Note: the PDK is modified. The flow below ran on ASAP7 with modified .lib files, in which the cells' delays, pin capacitances and power were randomly rescaled. The results are therefore not those of the original ASAP7. The other PDK files (.lef, .gds, wire RC) are unchanged.

### src/rtl/ysyx_22041207_mul.sv
// ============================================================================
// ysyx_22041207_mul
// ----------------------------------------------------------------------------
// Iterative shift-add multiplier that returns the low XLEN bits of
// multiplicand * multiplier (the RV64 MUL result). It is launched with a
// valid/ready handshake, runs one partial-product step per clock, and can be
// aborted at any time by flush. The low-half product is the same for signed
// and unsigned operands, so no sign handling is needed.
//
// Optional build macro:
//   MUL_EARLY_TERM_EN - when defined, BUSY ends as soon as the remaining
//                       multiplier bits are all zero (minimum one BUSY
//                       cycle). When undefined, every operation takes exactly
//                       XLEN BUSY cycles.
//
// Ports:
//   clk          in   clock, rising edge
//   rst          in   synchronous active-high reset (highest priority)
//   mul_valid    in   request, operands valid this cycle
//   flush        in   synchronous abort of any operation in flight
//   multiplicand in   operand A [XLEN-1:0]
//   multiplier   in   operand B [XLEN-1:0]
//   mul_ready    out  idle and able to accept a request (registered)
//   out_valid    out  one-cycle pulse, result valid (registered)
//   result       out  low XLEN bits of A*B, held until the next completion
//
// State table:
//   IDLE | waiting for a request, mul_ready=1
//   BUSY | one shift-add step per clock
//   DONE | out_valid=1 for one cycle, result updated
// ============================================================================
module ysyx_22041207_mul #(
    parameter int XLEN = 64
) (
    input  logic            clk,
    input  logic            rst,
    input  logic            mul_valid,
    input  logic            flush,
    input  logic [XLEN-1:0] multiplicand,
    input  logic [XLEN-1:0] multiplier,
    output logic            mul_ready,
    output logic            out_valid,
    output logic [XLEN-1:0] result
);

    localparam int             CW       = $clog2(XLEN) + 1;
    localparam logic [CW-1:0]  CNT_LAST = CW'(XLEN);

    typedef enum logic [1:0] {
        IDLE = 2'd0,
        BUSY = 2'd1,
        DONE = 2'd2
    } state_t;

    state_t          r_state;
    state_t          w_state_nx;

    // Only the low XLEN bits of the shifted multiplicand can ever reach the
    // truncated product, so the bits shifted out the top are simply dropped.
    logic [XLEN-1:0] r_a;
    logic [XLEN-1:0] r_b;
    logic [XLEN-1:0] r_acc;
    logic [CW-1:0]   r_cnt;
    logic [XLEN-1:0] r_result;
    logic            r_ready;
    logic            r_valid;

    logic [XLEN-1:0] w_a_nx;
    logic [XLEN-1:0] w_b_nx;
    logic [XLEN-1:0] w_acc_nx;
    logic [CW-1:0]   w_cnt_nx;
    logic [XLEN-1:0] w_result_nx;
    logic            w_ready_nx;
    logic            w_valid_nx;

    logic [XLEN-1:0] w_addend;
    logic [XLEN-1:0] w_acc_sum;
    logic [XLEN-1:0] w_b_shift;
    logic [CW-1:0]   w_cnt_inc;
    logic            w_last;

    assign w_addend  = r_b[0] ? r_a : '0;
    assign w_acc_sum = r_acc + w_addend;
    assign w_b_shift = r_b >> 1;
    assign w_cnt_inc = r_cnt + CW'(1);

`ifdef MUL_EARLY_TERM_EN
    // No set bits left in the multiplier means no further additions.
    assign w_last = (w_cnt_inc == CNT_LAST) || (w_b_shift == '0);
`else
    assign w_last = (w_cnt_inc == CNT_LAST);
`endif

    always_ff @(posedge clk) begin
        if (rst) begin
            r_state  <= IDLE;
            r_a      <= '0;
            r_b      <= '0;
            r_acc    <= '0;
            r_cnt    <= '0;
            r_result <= '0;
            r_ready  <= 1'b1;
            r_valid  <= 1'b0;
        end else begin
            r_state  <= w_state_nx;
            r_a      <= w_a_nx;
            r_b      <= w_b_nx;
            r_acc    <= w_acc_nx;
            r_cnt    <= w_cnt_nx;
            r_result <= w_result_nx;
            r_ready  <= w_ready_nx;
            r_valid  <= w_valid_nx;
        end
    end

    always_comb begin
        w_state_nx  = r_state;
        w_a_nx      = r_a;
        w_b_nx      = r_b;
        w_acc_nx    = r_acc;
        w_cnt_nx    = r_cnt;
        w_result_nx = r_result;

        unique case (r_state)
            IDLE: begin
                if (mul_valid && !flush) begin
                    w_a_nx     = multiplicand;
                    w_b_nx     = multiplier;
                    w_acc_nx   = '0;
                    w_cnt_nx   = '0;
                    w_state_nx = BUSY;
                end
            end
            BUSY: begin
                if (flush) begin
                    w_state_nx = IDLE;
                end else begin
                    w_acc_nx = w_acc_sum;
                    w_a_nx   = r_a << 1;
                    w_b_nx   = w_b_shift;
                    w_cnt_nx = w_cnt_inc;
                    if (w_last) begin
                        // Publish the sum including this final step.
                        w_result_nx = w_acc_sum;
                        w_state_nx  = DONE;
                    end
                end
            end
            DONE: begin
                w_state_nx = IDLE;
            end
            default: begin
                w_state_nx = IDLE;
            end
        endcase

        w_ready_nx = (w_state_nx == IDLE);
        w_valid_nx = (w_state_nx == DONE);
    end

    assign mul_ready = r_ready;
    assign out_valid = r_valid;
    assign result    = r_result;

endmodule

### config.mk
export PLATFORM = asap7
export DESIGN_NAME = ysyx_22041207_mul
export DESIGN_NICKNAME = d
export VERILOG_FILES = /design/src/rtl/ysyx_22041207_mul.sv
export SDC_FILE = /design/constraint.sdc
export NUM_CORES = 1
export LEC_CHECK = 0
export BUFFER_PORTS_ARGS = -buffer_cell BUFx4_ASAP7_75t_R
export CAP_MARGIN = 20
export CORE_MARGIN = 1
export CORE_UTILIZATION = 60
export CORNER = TC
export CTS_BUF_LIST = BUFx8_ASAP7_75t_R
export DETAILED_ROUTE_END_ITERATION = 8
export PLACE_DENSITY = 0.82
export SETUP_SLACK_MARGIN = 30.0
export SLEW_MARGIN = 0
export SYNTH_ARGS = -nofsm -noshare
export SYNTH_HDL_FRONTEND = slang
export SYNTH_SLANG_ARGS = --single-unit
export TC_NLDM_LIB_FILES = /design/modified/asap7sc7p5t_AO_RVT_TT_nldm_211120.lib /design/modified/asap7sc7p5t_INVBUF_RVT_TT_nldm_220122.lib /design/modified/asap7sc7p5t_OA_RVT_TT_nldm_211120.lib /design/modified/asap7sc7p5t_SIMPLE_RVT_TT_nldm_211120.lib /design/modified/asap7sc7p5t_SEQ_RVT_TT_nldm_220123.lib
### constraint.sdc
# times in ps, capacitances in fF
create_clock -name clk -period 1120 [get_ports clk]
set_input_delay 168 -clock clk [delete_from_list [all_inputs] [get_ports clk]]
set_output_delay 168 -clock clk [all_outputs]
set_load 2 [all_outputs]
### asap7_excerpts/config.mk
# From asap7/config.mk (excerpt)
# A value set with ?= is a default, which the design's own settings replace.
export DONT_USE_CELLS          = *x1p*_ASAP7* *xp*_ASAP7*
export DONT_USE_CELLS          += SDF* ICG*
export MIN_ROUTING_LAYER       ?= M2
export MIN_CLK_ROUTING_LAYER   ?= M4
export MAX_ROUTING_LAYER       ?= M7
### asap7_excerpts/tech.lef
# From asap7/lef/asap7_tech_1x_201209.lef (excerpt)
LAYER M1
  TYPE ROUTING ;
  DIRECTION VERTICAL ;
  PITCH 0.036 ;
  WIDTH 0.018 ;
END M1
LAYER M2
  TYPE ROUTING ;
  DIRECTION HORIZONTAL ;
  WIDTH 0.018 ;
  PITCH 0.045 0.036 ;
END M2
LAYER M3
  TYPE ROUTING ;
  DIRECTION VERTICAL ;
  PITCH 0.036 ;
  WIDTH 0.018 ;
END M3
LAYER M4
  TYPE ROUTING ;
  DIRECTION HORIZONTAL ;
  PITCH 0.048 ;
  WIDTH 0.024 ;
END M4
LAYER M5
  TYPE ROUTING ;
  DIRECTION VERTICAL ;
  PITCH 0.048 ;
  WIDTH 0.024 ;
END M5
LAYER M6
  TYPE ROUTING ;
  DIRECTION HORIZONTAL ;
  PITCH 0.064 ;
  WIDTH 0.032 ;
END M6
LAYER M7
  TYPE ROUTING ;
  DIRECTION VERTICAL ;
  PITCH 0.064 ;
  WIDTH 0.032 ;
  TYPE ROUTING ;
  DIRECTION VERTICAL ;
END M7
# From asap7/lef/asap7sc7p5t_28_R_1x_220121a.lef (excerpt)
SITE asap7sc7p5t
  CLASS CORE ;
  SIZE 0.054 BY 0.270 ;
END asap7sc7p5t
### asap7_excerpts/setRC.tcl
# From asap7/setRC.tcl (excerpt)
# Resistance in kohm and capacitance in fF, per um of wire. Final timing uses extracted values instead.
set_layer_rc -layer M2 -resistance 4.62311E-02 -capacitance 1.84542E-01
set_layer_rc -layer M3 -resistance 3.63251E-02 -capacitance 1.53955E-01
set_layer_rc -layer M4 -resistance 2.03083E-02 -capacitance 1.89434E-01
set_layer_rc -layer M5 -resistance 1.93005E-02 -capacitance 1.71593E-01
set_layer_rc -layer M6 -resistance 1.18619E-02 -capacitance 1.76146E-01
set_layer_rc -layer M7 -resistance 1.25311E-02 -capacitance 1.47030E-01
set_wire_rc -signal -resistance 3.23151E-02 -capacitance 1.73323E-01
set_wire_rc -clock -resistance 5.13971E-02 -capacitance 1.44549E-01
### asap7_excerpts/modified/cells.lib
/* Modified .lib (not the original ASAP7 values) */
/* Excerpt of the modified library that the flow read. It holds, for a selection of cell families,
   the type with the most instances after synthesis of the first run. It also covers part of the
   worst setup path after layout of the first run. Some of that path's arcs have their delay table,
   with only the index points near the path's slews and loads. Of an arc's conditions, only those
   that set its delay on the path are kept. Further tables are examples, with their first few index
   points only. All files have the units and conditions of the first. Other cells, attributes and
   tables are omitted. */
/* /design/modified/asap7sc7p5t_AO_RVT_TT_nldm_211120.lib (modified) */
library (asap7sc7p5t_AO_RVT_TT_nldm_211120) {
  delay_model : table_lookup;
  capacitive_load_unit (1,ff);
  leakage_power_unit : "1pW";
  time_unit : "1ps";
  voltage_unit : "1V";
  input_threshold_pct_fall : 50;
  input_threshold_pct_rise : 50;
  nom_voltage : 0.7;
  output_threshold_pct_fall : 50;
  output_threshold_pct_rise : 50;
  slew_lower_threshold_pct_fall : 10;
  slew_lower_threshold_pct_rise : 10;
  slew_upper_threshold_pct_fall : 90;
  slew_upper_threshold_pct_rise : 90;
  lu_table_template (delay_template_7x7_x1) {
    variable_1 : input_net_transition;
    variable_2 : total_output_net_capacitance;
  }
  power_lut_template (power_template_7x7_x1) {
    variable_1 : input_transition_time;
    variable_2 : total_output_net_capacitance;
  }
  cell (AO32x1_ASAP7_75t_R) {
    area : 0.11664;
    pin (Y) {
      direction : output;
      function : "(A1 * A2 * A3) + (B1 * B2)";
      max_capacitance : 46.08;
      timing () {
        related_pin : "B2";
        timing_sense : positive_unate;
        timing_type : combinational;
        when : "(A1 * A2 * !A3 * B1)";
        cell_fall (delay_template_7x7_x1) {
          index_1 ("10, 20");
          index_2 ("0.72, 1.44, 2.88");
          values ( \
            "34.3318, 38.2532, 44.8022", \
            "37.8741, 41.8084, 48.3591" \
          );
        }
      }
    }
    pin (A1) {
      direction : input;
      capacitance : 0.371775;
    }
    pin (A2) {
      direction : input;
      capacitance : 0.308485;
    }
    pin (A3) {
      direction : input;
      capacitance : 0.344342;
    }
    pin (B1) {
      direction : input;
      capacitance : 0.327858;
    }
    pin (B2) {
      direction : input;
      capacitance : 0.296838;
    }
  }
  cell (AOI211x1_ASAP7_75t_R) {
    area : 0.17496;
    leakage_power () {
      value : 159.068;
    }
    pin (Y) {
      direction : output;
      function : "(!A1 * !B * !C) + (!A2 * !B * !C)";
      max_capacitance : 46.08;
      internal_power () {
        related_pin : "C";
        when : "(!A1 * !A2 * !B)";
        rise_power (power_template_7x7_x1) {
          index_1 ("5, 10");
          index_2 ("0.72, 1.44, 2.88");
          values ( \
            "0.180852, 0.183226, 0.185301", \
            "0.176429, 0.178719, 0.182179" \
          );
        }
      }
    }
    pin (A1) {
      direction : input;
      capacitance : 0.6078;
    }
    pin (A2) {
      direction : input;
      capacitance : 0.669743;
    }
    pin (B) {
      direction : input;
      capacitance : 0.651697;
    }
    pin (C) {
      direction : input;
      capacitance : 0.713501;
    }
  }
}
/* /design/modified/asap7sc7p5t_INVBUF_RVT_TT_nldm_220122.lib (modified) */
library (asap7sc7p5t_INVBUF_RVT_TT_nldm_211120) {
  lu_table_template (delay_template_7x7_x1) {
    variable_1 : input_net_transition;
    variable_2 : total_output_net_capacitance;
  }
  cell (BUFx2_ASAP7_75t_R) {
    area : 0.0729;
    leakage_power () {
      value : 241.474;
    }
    pin (Y) {
      direction : output;
      function : "A";
      max_capacitance : 92.16;
    }
    pin (A) {
      direction : input;
      capacitance : 0.427423;
    }
  }
  cell (BUFx6f_ASAP7_75t_R) {
    area : 0.1458;
    pin (Y) {
      direction : output;
      function : "A";
      max_capacitance : 184.32;
      timing () {
        related_pin : "A";
        timing_sense : positive_unate;
        timing_type : combinational;
        cell_rise (delay_template_7x7_x1) {
          index_1 ("40, 80, 160");
          index_2 ("46.08, 92.16, 184.32");
          values ( \
            "43.3975, 67.7849, 116.467", \
            "48.9557, 73.2993, 121.925", \
            "56.3602, 80.7459, 129.73" \
          );
        }
      }
    }
    pin (A) {
      direction : input;
      capacitance : 0.962296;
    }
  }
  cell (INVx1_ASAP7_75t_R) {
    area : 0.04374;
    leakage_power () {
      value : 54.2283;
    }
    pin (Y) {
      direction : output;
      function : "!A";
      max_capacitance : 46.08;
      timing () {
        related_pin : "A";
        timing_sense : negative_unate;
        timing_type : combinational;
        cell_rise (delay_template_7x7_x1) {
          index_1 ("5, 10");
          index_2 ("0.72, 1.44, 2.88");
          values ( \
            "6.49272, 9.25077, 14.641", \
            "8.1774, 10.9189, 16.2741" \
          );
        }
      }
    }
    pin (A) {
      direction : input;
      capacitance : 0.452547;
    }
  }
}
/* /design/modified/asap7sc7p5t_OA_RVT_TT_nldm_211120.lib (modified) */
library (asap7sc7p5t_OA_RVT_TT_nldm_211120) {
  lu_table_template (delay_template_7x7_x1) {
    variable_1 : input_net_transition;
    variable_2 : total_output_net_capacitance;
  }
  power_lut_template (power_template_7x7_x1) {
    variable_1 : input_transition_time;
    variable_2 : total_output_net_capacitance;
  }
  cell (OA211x2_ASAP7_75t_R) {
    area : 0.11664;
    leakage_power () {
      value : 253.514;
    }
    pin (Y) {
      direction : output;
      function : "(A1 * B * C) + (A2 * B * C)";
      max_capacitance : 92.16;
      timing () {
        related_pin : "A1";
        timing_sense : positive_unate;
        timing_type : combinational;
        cell_rise (delay_template_7x7_x1) {
          index_1 ("5, 10");
          index_2 ("1.44, 2.88, 5.76");
          values ( \
            "18.4949, 21.4383, 26.3526", \
            "19.4855, 22.4326, 27.341" \
          );
        }
      }
      internal_power () {
        related_pin : "C";
        when : "(!A1 * A2 * B)";
        rise_power (power_template_7x7_x1) {
          index_1 ("5, 10");
          index_2 ("1.44, 2.88, 5.76");
          values ( \
            "0.178802, 0.184675, 0.192179", \
            "0.176929, 0.182935, 0.190954" \
          );
        }
      }
    }
    pin (A1) {
      direction : input;
      capacitance : 0.483211;
    }
    pin (A2) {
      direction : input;
      capacitance : 0.511739;
    }
    pin (B) {
      direction : input;
      capacitance : 0.389874;
    }
    pin (C) {
      direction : input;
      capacitance : 0.400409;
    }
  }
}
/* /design/modified/asap7sc7p5t_SIMPLE_RVT_TT_nldm_211120.lib (modified) */
library (asap7sc7p5t_SIMPLE_RVT_TT_nldm_211120) {
  lu_table_template (delay_template_7x7_x1) {
    variable_1 : input_net_transition;
    variable_2 : total_output_net_capacitance;
  }
  cell (AND2x2_ASAP7_75t_R) {
    area : 0.08748;
    leakage_power () {
      value : 232.168;
    }
    pin (Y) {
      direction : output;
      function : "(A * B)";
      max_capacitance : 92.16;
      timing () {
        related_pin : "A";
        timing_sense : positive_unate;
        timing_type : combinational;
        cell_rise (delay_template_7x7_x1) {
          index_1 ("5, 10, 20");
          index_2 ("1.44, 2.88, 5.76");
          values ( \
            "14.1276, 16.7327, 21.2588", \
            "15.0082, 17.6054, 22.149", \
            "16.6866, 19.2794, 23.8113" \
          );
        }
      }
    }
    pin (A) {
      direction : input;
      capacitance : 0.372161;
    }
    pin (B) {
      direction : input;
      capacitance : 0.405268;
    }
  }
  cell (MAJx2_ASAP7_75t_R) {
    area : 0.13122;
    leakage_power () {
      value : 235.969;
    }
    pin (Y) {
      direction : output;
      function : "(A * B) + (A * C) + (B * C)";
      max_capacitance : 92.16;
      timing () {
        related_pin : "A";
        timing_sense : positive_unate;
        timing_type : combinational;
        cell_rise (delay_template_7x7_x1) {
          index_1 ("5, 10");
          index_2 ("1.44, 2.88, 5.76");
          values ( \
            "14.3923, 16.9462, 21.2824", \
            "15.372, 17.9208, 22.2569" \
          );
        }
      }
    }
    pin (A) {
      direction : input;
      capacitance : 0.40638;
    }
    pin (B) {
      direction : input;
      capacitance : 0.766843;
    }
    pin (C) {
      direction : input;
      capacitance : 0.652127;
    }
  }
  cell (NAND2x1_ASAP7_75t_R) {
    area : 0.08748;
    leakage_power () {
      value : 176.997;
    }
    pin (Y) {
      direction : output;
      function : "(!A) + (!B)";
      max_capacitance : 46.08;
      timing () {
        related_pin : "A";
        timing_sense : negative_unate;
        timing_type : combinational;
        cell_rise (delay_template_7x7_x1) {
          index_1 ("5, 10, 20");
          index_2 ("0.72, 1.44, 2.88");
          values ( \
            "9.85825, 12.6742, 18.1667", \
            "11.4879, 14.3963, 19.8704", \
            "14.9632, 17.8168, 23.3587" \
          );
        }
      }
    }
    pin (A) {
      direction : input;
      capacitance : 0.821852;
    }
    pin (B) {
      direction : input;
      capacitance : 0.821975;
    }
  }
  cell (NOR2x1_ASAP7_75t_R) {
    area : 0.08748;
    leakage_power () {
      value : 105.861;
    }
    pin (Y) {
      direction : output;
      function : "(!A * !B)";
      max_capacitance : 46.08;
      timing () {
        related_pin : "B";
        timing_sense : negative_unate;
        timing_type : combinational;
        cell_fall (delay_template_7x7_x1) {
          index_1 ("80, 160, 320");
          index_2 ("0.72, 1.44, 2.88");
          values ( \
            "23.0148, 29.595, 40.019", \
            "30.7517, 39.7306, 53.9125", \
            "41.4569, 53.6761, 72.6012" \
          );
        }
      }
    }
    pin (A) {
      direction : input;
      capacitance : 0.741006;
    }
    pin (B) {
      direction : input;
      capacitance : 0.752713;
    }
  }
  cell (OR3x1_ASAP7_75t_R) {
    area : 0.08748;
    leakage_power () {
      value : 126.447;
    }
    pin (Y) {
      direction : output;
      function : "(A) + (B) + (C)";
      max_capacitance : 46.08;
      timing () {
        related_pin : "A";
        timing_sense : positive_unate;
        timing_type : combinational;
        cell_rise (delay_template_7x7_x1) {
          index_1 ("5, 10");
          index_2 ("0.72, 1.44, 2.88");
          values ( \
            "9.57938, 11.7828, 15.9701", \
            "10.7859, 12.9851, 17.1791" \
          );
        }
      }
    }
    pin (A) {
      direction : input;
      capacitance : 0.508698;
    }
    pin (B) {
      direction : input;
      capacitance : 0.475633;
    }
    pin (C) {
      direction : input;
      capacitance : 0.475879;
    }
  }
  cell (XNOR2x1_ASAP7_75t_R) {
    area : 0.17496;
    pin (Y) {
      direction : output;
      function : "(A * B) + (!A * !B)";
      max_capacitance : 46.08;
      timing () {
        related_pin : "B";
        timing_sense : positive_unate;
        timing_type : combinational;
        when : "A";
        cell_fall (delay_template_7x7_x1) {
          index_1 ("80, 160");
          index_2 ("0.72, 1.44, 2.88");
          values ( \
            "41.623, 44.5357, 49.7441", \
            "53.9616, 57.1293, 62.5816" \
          );
        }
      }
    }
    pin (A) {
      direction : input;
      capacitance : 1.27643;
    }
    pin (B) {
      direction : input;
      capacitance : 1.27373;
    }
  }
  cell (XNOR2x2_ASAP7_75t_R) {
    area : 0.16038;
    leakage_power () {
      value : 293.306;
    }
    pin (Y) {
      direction : output;
      function : "(A * B) + (!A * !B)";
      max_capacitance : 92.16;
    }
    pin (A) {
      direction : input;
      capacitance : 0.81703;
    }
    pin (B) {
      direction : input;
      capacitance : 0.789892;
    }
  }
}
/* /design/modified/asap7sc7p5t_SEQ_RVT_TT_nldm_220123.lib (modified) */
library (asap7sc7p5t_SEQ_RVT_TT_nldm_220123) {
  lu_table_template (delay_template_7x7) {
    variable_1 : input_net_transition;
    variable_2 : total_output_net_capacitance;
  }
  power_lut_template (passive_power_template_7x1) {
    variable_1 : input_transition_time;
  }
  cell (DFFHQNx1_ASAP7_75t_R) {
    area : 0.2916;
    leakage_power () {
      value : 374.471;
    }
    pin (QN) {
      direction : output;
      function : "IQN";
      max_capacitance : 46.08;
    }
    pin (CLK) {
      direction : input;
      capacitance : 0.408273;
      internal_power () {
        when : "(!D * !QN)";
        fall_power (passive_power_template_7x1) {
          index_1 ("5, 10, 20");
          values ( \
            "0.814849, 0.809975, 0.801599" \
          );
        }
      }
    }
    pin (D) {
      direction : input;
      capacitance : 0.480587;
    }
    ff (IQN,IQNN) {
      clocked_on : "CLK";
      next_state : "!D";
    }
  }
  cell (DFFHQNx3_ASAP7_75t_R) {
    area : 0.32076;
    pin (QN) {
      direction : output;
      function : "IQN";
      max_capacitance : 92.16;
      timing () {
        related_pin : "CLK";
        timing_sense : non_unate;
        timing_type : rising_edge;
        cell_rise (delay_template_7x7) {
          index_1 ("10, 20");
          index_2 ("23.04, 46.08");
          values ( \
            "106.365, 139.647", \
            "109.662, 142.945" \
          );
        }
      }
    }
    pin (CLK) {
      direction : input;
      capacitance : 0.408725;
    }
    pin (D) {
      direction : input;
      capacitance : 0.480465;
    }
    ff (IQN,IQNN) {
      clocked_on : "CLK";
      next_state : "!D";
    }
  }
}
# results with the modified .lib
# --- The excerpt's cells in the synthesized netlist of the first run ---
synth_cells_by_type:
  columns: ["cell_type", "count", "total_area_um2"]
  rows:
  - ["DFFHQNx1", 266, 77.566]
  - ["BUFx2", 253, 18.444]
  - ["NAND2x1", 217, 18.983]
  - ["OA211x2", 191, 22.278]
  - ["INVx1", 188, 8.223]
  - ["AOI211x1", 133, 23.270]
  - ["XNOR2x2", 129, 20.689]
  - ["NOR2x1", 126, 11.022]
  - ["OR3x1", 99, 8.661]
  - ["AND2x2", 80, 6.998]
  - ["MAJx2", 44, 5.774]
  - ["AO32x1", 33, 3.849]
  - ["XNOR2x1", 10, 1.750]
  - ["BUFx6f", 2, 0.292]
  - ["types not in the excerpt (31)", 708, 81.167]
  - ["total", 2479, 308.965]

# --- Cell delays on the worst setup path of the routed design of the first run ---
# Extracted parasitics: loads include the wires, and delays are computed at the effective capacitance, not at the whole load.
layout_launch:
  kind: "register to register"
  launch_clk_at_ps: 64.1
layout_arcs:
  columns: ["cell_type", "pins", "edges", "input_wire_delay_ps", "input_transition_ps", "fanout", "load_fF", "cell_delay_ps", "out_arrival_ps"]
  rows:
  - ["DFFHQNx3", "CLK->QN", "rise->rise", 0.0, 10.4, 53, 39.06, 120.4, 184.5]
  - ["BUFx6f", "A->Y", "rise->rise", 2.1, 151.1, 117, 87.23, 41.4, 228.1]
  - ["NOR2x1", "B->Y", "rise->fall", 100.3, 317.2, 3, 2.79, 71.0, 399.3]
  - ["XNOR2x1", "B->Y", "fall->fall", 0.1, 84.4, 1, 0.38, 40.9, 440.4]
  - ["AO32x1", "A2->Y", "fall->fall", 0.0, 21.8, 6, 3.59, 49.8, 490.2]
  - ["AO21x1", "A1->Y", "fall->fall", 0.6, 36.1, 2, 1.02, 34.4, 525.2]
  - ["AO21x1", "B->Y", "fall->fall", 0.0, 14.1, 3, 1.99, 32.0, 557.2]
  - ["AO21x1", "A2->Y", "fall->fall", 0.3, 21.3, 2, 1.45, 30.4, 587.9]
  - ["AO221x1", "B1->Y", "fall->fall", 0.1, 16.8, 1, 0.84, 34.8, 622.8]
  - ["AO21x2", "B->Y", "fall->fall", 0.1, 14.7, 3, 3.07, 36.0, 659.0]
  - ["XNOR2x1", "A->Y", "fall->fall", 0.3, 19.5, 1, 0.52, 24.9, 684.2]
  - ["AO32x1", "B2->Y", "fall->fall", 0.1, 13.1, 1, 0.73, 35.4, 719.7]
layout_capture:
  arrival_ps: 719.7
  required_time_ps: 1176.2
  path_slack_ps: 456.4

# results with the modified .lib
==> results of run 1 <==
## through the flow
| step | std cells | total power, mW |
|---|---|---|
| after detailed placement | 2585 | 0.533 |
| after global routing | 2650 | 0.766 |
| after global placement | 2585 | 0.531 |
| after floorplan | 2479 | 0.519 |
| after CTS | 2650 | 0.750 |
| final | 2650 | 0.749 |
## final cells by class
class                   count  area (µm²)
multi-input cells        1756         203
fillers                  2558         184
flip-flops and latches    266        77.6
repair buffers            208        21.3
inverters                 189        8.30
clock buffers              38        6.65
well taps                 166        4.84
clock inverters            27        1.88
## power groups by stage
stage          Clock (mW)  Sequential, mW  Combinational, mW
2_1_floorplan           0           0.437             0.0826
3_3_place_gp            0           0.449             0.0824
3_5_place_dp            0           0.449             0.0835
4_1_cts             0.226           0.440             0.0838
5_1_grt             0.237           0.441             0.0882
6_report            0.225           0.440             0.0845
## cells by family (layout without fill, tap and decap cells)
group / Yosys count / in the layout / synth area share (%)
adders and majority gates: 45 / 45 / 1.93
DFF: 266 / 266 / 25.1
AOI/OAI and AO/OA: 789 / 789 / 32.5
xor gates and xnor gates: 185 / 185 / 9.65
buffers and inverters: 457 / 462 / 9.24
and+or+nand+nor: 737 / 737 / 21.5
## how the worst min path moves through the flow
stage,start,end
floorplan,r_acc[63]$_SDFFE_PP0P_,r_acc[63]$_SDFFE_PP0P_
global placement,r_acc[63]$_SDFFE_PP0P_,r_acc[63]$_SDFFE_PP0P_
detailed placement,r_acc[63]$_SDFFE_PP0P_,r_acc[63]$_SDFFE_PP0P_
CTS,r_acc[63]$_SDFFE_PP0P_,r_acc[63]$_SDFFE_PP0P_
global route,r_acc[63]$_SDFFE_PP0P_,r_acc[63]$_SDFFE_PP0P_
finish,r_acc[63]$_SDFFE_PP0P_,r_acc[63]$_SDFFE_PP0P_
## per-layer routing
layer / vias up / track usage (%) / part of all wire, %
M4: 229 / 3.56 / 12
M7: - / 0 / 0
M2: 12300 / 29.0 / 34
M6: 2 / 0 / 0.015
M1: 8635 / - / -
M3: 1406 / 28.0 / 51
M5: 2 / 3.24 / 3.5
## sequential cells by signal, summed over array words and instances, names as in the netlist
signal,cells
result,64
r_b,64
mul_ready,1
r_cnt,7
r_state,2
r_acc,64
r_a,64
## critical path: cells and delay by family (launching register included)
family / cells / cell delay [ps]
and+or+nand+nor: 1 / 71
buffers and inverters: 1 / 41
AOI/OAI and AO/OA: 7 / 253
DFF: 1 / 120
xor gates and xnor gates: 2 / 66
## placed cells by master (no fill, tap or decap), types with 8 or more instances in the layout
cell type	synthesis	routed
DFFHQNx1	266	265
NAND2x1	217	217
INVx1	188	207
BUFx4	0	197
OA211x2	191	191
AOI211x1	133	133
XNOR2x2	129	129
NOR2x1	126	126
AO21x1	125	125
OR3x1	99	99
OR2x2	96	96
AND2x2	80	80
OA21x2	71	71
OAI21x1	61	61
OAI22x1	54	54
AOI21x1	51	51
XOR2x2	46	46
MAJx2	44	44
BUFx8	0	38
OR4x1	35	35
AND3x1	34	34
AO32x1	33	33
AND4x1	26	26
AO221x1	16	16
OR5x1	12	12
XNOR2x1	10	10
AO22x1	10	10
OA31x2	9	9
OA22x2	8	8
==> out/qor.csv, run 1 <==
stage,metric,value,unit
critical_path,critical path arrival,720,ps
detailed_routing,Pre-antenna DRT Iters,4,
critical_path,Worst setup EP type,flop,
sta,clock skew after layout,4.68,ps
final_layout,Post-layout nets,2592,
sta,"Slew Viols, Final",0,
min_path,Hold WC Path Type,flop to flop,
synthesis,synth cell count leaders,"DFFHQNx1 (266), BUFx2 (253), NAND2x1 (217)",
synthesis,Mapped Area,309,µm²
clocking,clk sinks,266,
sta,headroom to the max-slew limit,0.722,%
grt,vias in the first global route,20800,
floorplan,die area,610,µm²
sta,hold slack final,51.4,ps
power_and_ir_drop,Switching Share,20.5,%
critical_path,Crit Reg-Reg Startpoint,r_b[0]$_SDFFE_PP0P_,
clocking,clk root buf,BUFx8,
sta,RSZ-0062 raised after global routing,no,
placed_design,Setup Slack @ Placement,548,ps
floorplan,Die X,24.7,µm
synthesis,"Distinct cells, synth",45,
critical_path,most used cell along the critical path,AO21x1,
power_and_ir_drop,P_leak,478,nW
critical_path,reg-to-reg endpoint,r_acc[55]$_SDFFE_PP0P_,
final_layout,post-route cell area,323,µm²
detailed_routing,routed len/inst,2.58,µm
critical_path,R2R Setup Slk,456,ps
power_and_ir_drop,Flop pwr share,58.8,%
grt,GRT Total Usage,13.2,%
detailed_routing,Vias,22500,
grt,gr ovfl total,0,
sta,setup_tns,0,ps
grt,largest net degree at the start of global routing,137,
synthesis,"count leader, synth",DFFHQNx1,
floorplan,IO Count,198,
critical_path,Required @ worst endpoint,1176,ps
clocking,Worst-Skew Late Latency,65,ps
clocking,cts bufs inserted,38,
run,max_cap viols,0,
critical_path,Crit Path Category,flop to flop,
sta,setup ws final,456,ps
power_and_ir_drop,clock share of power,30.0,%
floorplan,Starting Density,60.9,%
critical_path,"slowest stage delay, CP",120,ps
sta,Max Fclk,1.51,GHz
synthesis,main flop type after synthesis,DFFHQNx1,
detailed_routing,WL M3,3450,µm
synthesis,Post-synth ARST share,0,%
final_layout,Post-Route Utilization,63.8,%
synthesis,Synth area leaders,"DFFHQNx1 (25%), AOI211x1 (7.5%), OA211x2 (7.2%), XNOR2x2 (6.7%), NAND2x1 (6.1%)",
sta,Least-Margin Pin Slew,318,ps
detailed_routing,DRC Markers,0,
final_layout,ratio of cells with drive above 1 in the final layout,38.3,%
floorplan,Die Y,24.7,µm
clocking,CTS Hold Bufs,0,
power_and_ir_drop,Int Power,0.595,mW
critical_path,path depth of the worst reg2reg path,11,
final_layout,diode count,0,
critical_path,CP Launch Point,r_b[0]$_SDFFE_PP0P_,
power_and_ir_drop,NetSw,0.154,mW
sta,crit share post-route,59.2,%
detailed_routing,M4 WL post-DR,798,µm
placed_design,placed cell area,315,µm²
critical_path,crit path cell chain,"BUFx6f, NOR2x1, XNOR2x1, AO32x1, AO21x1, AO21x1, AO21x1, AO221x1, AO21x2, XNOR2x1, AO32x1",
placed_design,I/O Buffers,197,
synthesis,post-synthesis sequential element count,266,
critical_path,CP startpoint kind,flop,
sta,Final Hold Fails,0,
final_layout,Area Growth Syn to Fin,4.68,%
synthesis,gate count of the mapped netlist,2479,
clocking,CTS Buffer Depth,3,
floorplan,Core Area,507,µm²
power_and_ir_drop,worst vdd ir,1240,µV
detailed_routing,Final ANT Viol Nets,0,
detailed_routing,M2 Wirelength,2330,µm
power_and_ir_drop,Logic pwr share,11.3,%
clocking,Post-CTS Setup Inserts,0,
detailed_routing,drt initial violations,552,
critical_path,Worst Setup EP,r_acc[55]$_SDFFE_PP0P_,
power_and_ir_drop,Power Density,2320,nW/µm²
detailed_routing,Total Routed Length,6830,µm
min_path,hold-critical path depth,1,
placed_design,final RePlAce weighted congestion,0.649,
clocking,"CTS clk-pin slew, worst paths",11,ps
sta,Setup-failing EPs final,0,
sta,post-route minimum period,664,ps
synthesis,"Seq/Total Area, Yosys",25.1,%
synthesis,syn_nets,2612,
critical_path,Crit-path slowest cell,DFFHQNx3,
detailed_routing,Vias/cell,8.51,
synthesis,Synth area leader,DFFHQNx1,
status,outcome,finished clean,
clocking,CTS tree,done,
placed_design,post-DP HPWL,4980,µm
grt,global-route wire length before repair,10600,µm
synthesis,Ys Warns,1,
synthesis,post-synth top area share,25.1,%
synthesis,Syn Area/Cell,0.125,µm²
floorplan,Core Rows,83,
clocking,number of H-tree levels,2,
critical_path,largest fanout on the critical path,117,
clocking,# resized after CTS,0,
Note: power is estimated with default switching activity, not from simulation.
==> run 2, diff against run 1 <==
clock period = 690 ps   (was 1120 ps; I/O delays follow)
# results with the modified .lib
==> run 2 against run 1 <==
  * Non-clock buffer count rose by 8
  * Combinational power rose by 63%
  * Setup slack got worse by 290 ps
  * Sequential power rose by 62%
  * Final area rose by 0.50%
  * Die area did not move
  * Clock power rose by 70%
  * Global-route usage barely moved
  * Register-to-register slack got worse by 290 ps
  * First-iteration DRC count rose by 24%
  * Core utilization rose by 0.32 points
==> out/qor.csv, run 2 (synthesis gave the netlist of run 1 again) <==
stage,metric,value,unit
power_and_ir_drop,Power Density,3790,nW/µm²
grt,vias in the first global route,20700,
sta,"Slew Viols, Final",0,
final_layout,diode count,0,
floorplan,Die Y,24.7,µm
sta,headroom to the max-slew limit,23.9,%
sta,setup_tns,0,ps
run,max_cap viols,0,
placed_design,final RePlAce weighted congestion,0.639,
grt,GRT Total Usage,13.2,%
power_and_ir_drop,Switching Share,21.0,%
sta,post-route minimum period,524,ps
power_and_ir_drop,Flop pwr share,57.9,%
critical_path,crit-path leading delay family,compound AO/OA/AOI/OAI gates,
clocking,clk sinks,266,
critical_path,most used cell along the critical path,AO221x1,
final_layout,post-route cell area,325,µm²
critical_path,Worst path depth,12,
power_and_ir_drop,Int Power,0.974,mW
detailed_routing,routed len/inst,2.58,µm
critical_path,Worst setup EP type,flop,
clocking,clk root buf,BUFx8,
clocking,number of H-tree levels,2,
grt,global-route wire length before repair,10600,µm
grt,gr ovfl total,0,
floorplan,Core Rows,83,
final_layout,most frequent cells in the layout,"DFFHQNx1 (265), NAND2x1 (217), INVx1 (199)",
sta,Max Fclk,1.91,GHz
grt,largest net degree at the start of global routing,98,
final_layout,"most common cell after layout, fill and taps aside",DFFHQNx1,
final_layout,ratio of cells with drive above 1 in the final layout,38.9,%
critical_path,CP Buf/Inv Count,1,
placed_design,Setup Slack @ Placement,172,ps
sta,crit share post-route,76.0,%
detailed_routing,Pre-antenna DRT Iters,5,
floorplan,Core Area,507,µm²
sta,Final Hold Fails,0,
critical_path,Crit-path slowest cell,DFFHQNx3,
critical_path,CP startpoint kind,flop,
detailed_routing,Total Routed Length,6870,µm
power_and_ir_drop,NetSw,0.258,mW
floorplan,Starting Density,60.9,%
final_layout,# fillers,2603,
clocking,CTS Buffer Depth,3,
clocking,CTS Hold Bufs,0,
detailed_routing,Vias,22800,
min_path,hold-critical path depth,1,
critical_path,critical path arrival,573,ps
floorplan,die area,610,µm²
power_and_ir_drop,Power Total,1.23,mW
sta,RSZ-0062 raised after global routing,no,
critical_path,Crit Path Category,flop to flop,
clocking,"CTS clk-pin slew, worst paths",12,ps
power_and_ir_drop,P_leak,482,nW
detailed_routing,DRC Markers,0,
sta,Setup-failing EPs final,0,
sta,clock skew after layout,4.42,ps
critical_path,"slowest stage delay, CP",111,ps
placed_design,post-DP HPWL,5040,µm
critical_path,Required @ worst endpoint,739,ps
power_and_ir_drop,Logic pwr share,11.2,%
clocking,CTS tree,done,
sta,setup ws final,166,ps
clocking,# resized after CTS,0,
power_and_ir_drop,worst vdd ir,1890,µV
critical_path,largest fanout on the critical path,29,
power_and_ir_drop,clock share of power,30.9,%
clocking,Worst-Skew Late Latency,65,ps
status,outcome,finished clean,
critical_path,path depth of the worst reg2reg path,12,
detailed_routing,Vias/cell,8.56,
detailed_routing,Final ANT Viol Nets,0,
final_layout,Post-layout nets,2601,
placed_design,placed cell area,316,µm²
floorplan,Die X,24.7,µm
sta,Least-Margin Pin Slew,244,ps
final_layout,Area Growth Syn to Fin,5.21,%
min_path,Hold WC Path Type,flop to flop,
critical_path,crit path cell chain,"OR3x1, FAx1, INVx1, AO21x1, AO221x1, AO33x2, AO221x1, AO211x2, OR4x1, AO21x1, AOI211x1, AO221x1",
detailed_routing,drt initial violations,682,
floorplan,IO Count,198,
clocking,cts bufs inserted,39,
clocking,Post-CTS Setup Inserts,0,
placed_design,I/O Buffers,197,
## run 2: cell types whose count changed in the layout (fill, tap and decap cells not counted)
cell,previous run,this run
BUFx6f,4,6
CKINVDCx5p33,2,3
INVx3,2,5
INVx2,4,10
INVx4,0,1
BUFx3,7,13
BUFx8,38,39
INVx1,207,199
## run 2: power groups by stage
| stage | Sequential (mW) | Clock (mW) | Combinational, mW |
|---|---|---|---|
| 2_1_floorplan | 0.709 | 0 | 0.134 |
| 3_3_place_gp | 0.728 | 0 | 0.135 |
| 3_5_place_dp | 0.728 | 0 | 0.137 |
| 4_1_cts | 0.714 | 0.385 | 0.137 |
| 5_1_grt | 0.715 | 0.401 | 0.145 |
| 6_report | 0.714 | 0.382 | 0.138 |
## run 2: worst paths after layout
check                                             from                endpoint  slack, ps
worst min-delay path            r_acc[63]$_SDFFE_PP0P_  r_acc[63]$_SDFFE_PP0P_         54
worst min register to register  r_acc[63]$_SDFFE_PP0P_  r_acc[63]$_SDFFE_PP0P_         54
worst max register to register     r_b[0]$_SDFFE_PP0P_  r_acc[54]$_SDFFE_PP0P_        166
worst max-delay path               r_b[0]$_SDFFE_PP0P_  r_acc[54]$_SDFFE_PP0P_        166
## run 2: final cells by class
type	count	area [µm²]	share of cell area, %
Timing Repair Buffer	216	22.1	6.80
Multi-Input combinational cell	1756	203	62.4
Tap cell	166	4.84	1.49
Clock inverter	30	2.51	0.772
Clock buffer	39	6.82	2.10
Inverter	189	8.30	2.55
Sequential cell	266	77.6	23.9
## run 2: routing by layer
metal,GRT usage [%],vias to the layer above,wire length [µm]
M1,-,8655,-
M2,29.6,12400,2410
M3,27.8,1529,3460
M4,3.21,227,749
M5,3.44,2,245
M6,0,2,0
M7,0,-,0
## run 2: stage by stage
step	hold slack (ps)	std cells	utilization, %
after global placement	51.3	2593	62.3
after floorplan	49.6	2479	-
after detailed placement	51.8	2593	62.3
final	53.5	2662	64.1
after CTS	52.6	2662	64.1
after global routing	54.8	2662	64.1
==> run 3, diff against run 2 <==
clock period = 534 ps   (was 690 ps; I/O delays follow)
# results with the modified .lib
==> run 3 against run 2 <==
  * Clock skew increased by 0.37 ps
  * Core utilization grew 0.14 points
  * Setup slack worse by 120 ps
  * Combinational power is 31% higher
  * Die area is the same
  * Final area increased by 0.22%
  * Final cell count up 0.30%
  * Power increased by 29%
  * Clock power up 27%
  * First-iteration DRC count shrank 2.8%
  * Largest cell class unchanged
==> out/qor.csv, run 3 (synthesis gave the netlist of run 1 again) <==
stage,metric,value,unit
status,outcome,finished clean,
critical_path,CP startpoint kind,flop,
critical_path,Worst setup EP type,flop,
sta,hold slack final,45.7,ps
sta,clock skew after layout,4.79,ps
grt,vias in the first global route,20900,
clocking,cts bufs inserted,38,
sta,Final Hold Fails,0,
critical_path,most used cell along the critical path,AO21x1,
critical_path,crit path cell chain,"BUFx6f, NOR2x1, XNOR2x2, AO32x1, AO21x1, AO21x1, AO21x1, AO221x1, AO21x2, XNOR2x1, AO32x1",
power_and_ir_drop,P_leak,486,nW
critical_path,Required @ worst endpoint,592,ps
placed_design,Setup Slack @ Placement,54.8,ps
clocking,clk sinks,266,
floorplan,Core Area,507,µm²
floorplan,Starting Density,60.9,%
floorplan,Die Y,24.7,µm
clocking,Worst-Skew Late Latency,65,ps
power_and_ir_drop,worst vdd ir,2790,µV
sta,"Slew Viols, Final",0,
critical_path,Worst path depth,11,
min_path,hold-critical path depth,3,
sta,setup ws final,49.2,ps
detailed_routing,Final ANT Viol Nets,0,
grt,gr ovfl total,0,
sta,Least-Margin Pin Slew,213,ps
grt,global-route wire length before repair,10700,µm
final_layout,most frequent cells in the layout,"DFFHQNx1 (265), NAND2x1 (217), INVx1 (197), BUFx4 (197), OA211x2 (191)",
critical_path,crit-path leading delay family,compound AO/OA/AOI/OAI gates,
sta,Max Fclk,2.06,GHz
placed_design,final RePlAce weighted congestion,0.644,
sta,crit share post-route,90.8,%
final_layout,Post-Route Utilization,64.2,%
final_layout,diode count,0,
power_and_ir_drop,Power Density,4870,nW/µm²
sta,RSZ-0062 raised after global routing,no,
placed_design,placed cell area,317,µm²
critical_path,critical path arrival,542,ps
final_layout,post-route cell area,326,µm²
detailed_routing,Pre-antenna DRT Iters,4,
critical_path,Crit-path slowest cell,DFFHQNx3,
detailed_routing,Vias,22600,
clocking,number of H-tree levels,2,
floorplan,die area,610,µm²
clocking,"CTS clk-pin slew, worst paths",11,ps
sta,Setup-failing EPs final,0,
critical_path,"slowest stage delay, CP",79,ps
critical_path,largest fanout on the critical path,40,
floorplan,Core Rows,83,
run,max_cap viols,0,
final_layout,ratio of cells with drive above 1 in the final layout,39.3,%
critical_path,path depth of the worst reg2reg path,11,
detailed_routing,Total Routed Length,6860,µm
final_layout,"most common cell after layout, fill and taps aside",DFFHQNx1,
grt,GRT Total Usage,13.2,%
final_layout,Area Growth Syn to Fin,5.44,%
critical_path,Crit Path Category,flop to flop,
grt,largest net degree at the start of global routing,100,
sta,post-route minimum period,485,ps
detailed_routing,Vias/cell,8.48,
critical_path,CP Buf/Inv Count,1,
clocking,CTS Hold Bufs,0,
floorplan,IO Count,198,
clocking,CTS Buffer Depth,3,
sta,headroom to the max-slew limit,33.5,%
detailed_routing,DRC Markers,0,
placed_design,I/O Buffers,197,
placed_design,post-DP HPWL,5070,µm
min_path,Hold WC Path Type,input port to flop,
detailed_routing,routed len/inst,2.57,µm
detailed_routing,drt initial violations,663,
final_layout,Post-layout nets,2609,
floorplan,Die X,24.7,µm
clocking,clk root buf,BUFx8,
clocking,CTS tree,done,
==> run 3: cell count changes in the layout (fill, tap and decap cells not counted), sizes merged <==
cell	delta
BUF	+8
INV	+2
CKINVDC	-2
==> run 3: cell type report <==
cell class              count  area, µm²
flip-flops and latches    266       77.6
clock inverters            30       2.13
multi-input cells        1756        203
inverters                 189       8.30
clock buffers              38       6.65
well taps                 166       4.84
fillers                  2599        181
repair buffers            225       23.3
==> run 3: worst paths after layout <==
| check | start | end | slack, ps |
|---|---|---|---|
| worst max-delay path | r_b[0]$_SDFFE_PP0P_ | r_acc[55]$_SDFFE_PP0P_ | 49 |
| worst min-delay path | multiplier[63] | r_b[63]$_SDFFE_PP0P_ | 46 |
| worst max register to register | r_b[0]$_SDFFE_PP0P_ | r_acc[55]$_SDFFE_PP0P_ | 49 |
| worst min register to register | r_acc[63]$_SDFFE_PP0P_ | r_acc[63]$_SDFFE_PP0P_ | 53 |
==> run 3: repair_timing <==
item	in CTS	in global routing
endpoints found under the hold margin	0	0
setup buffers	0	0
setup endpoints to repair	0	2
gates resized for setup	0	2
==> run 3: per-layer routing <==
layer  track usage, %  wire, µm  share of wire, %
M2               29.4      2420                35
M3               27.9      3450                50
M4               4.10       767                11
M5               2.80       211               3.1
M6                  0         5             0.073
M7                  0         0                 0
==> run 3: worst reg2reg max path, stage delays in order (launching register included) <==
cell      delay (ps)
DFFHQNx3          79
BUFx6f            25
NOR2x1            60
XNOR2x2           50
AO32x1            44
AO21x1            35
AO21x1            29
AO21x1            30
AO221x1           33
AO21x2            35
XNOR2x1           25
AO32x1            35
==> run 3: power by group <==
group	internal [mW]	leakage, nW	switching (mW)	total, mW
sequential	0.887	96.4	0.0335	0.921
combinational	0.0928	371	0.0878	0.181
clock	0.273	18.0	0.211	0.484
total	1.25	486	0.332	1.59
==> run 3: metrics by stage <==
step	setup TNS [ps]	power (mW)	std cells
2_1_floorplan	-31.2	1.09	2479
3_3_place_gp	0	1.12	2602
3_5_place_dp	0	1.12	2602
4_1_cts	0	1.59	2670
5_1_grt	0	1.62	2670
6_report	0	1.59	2670
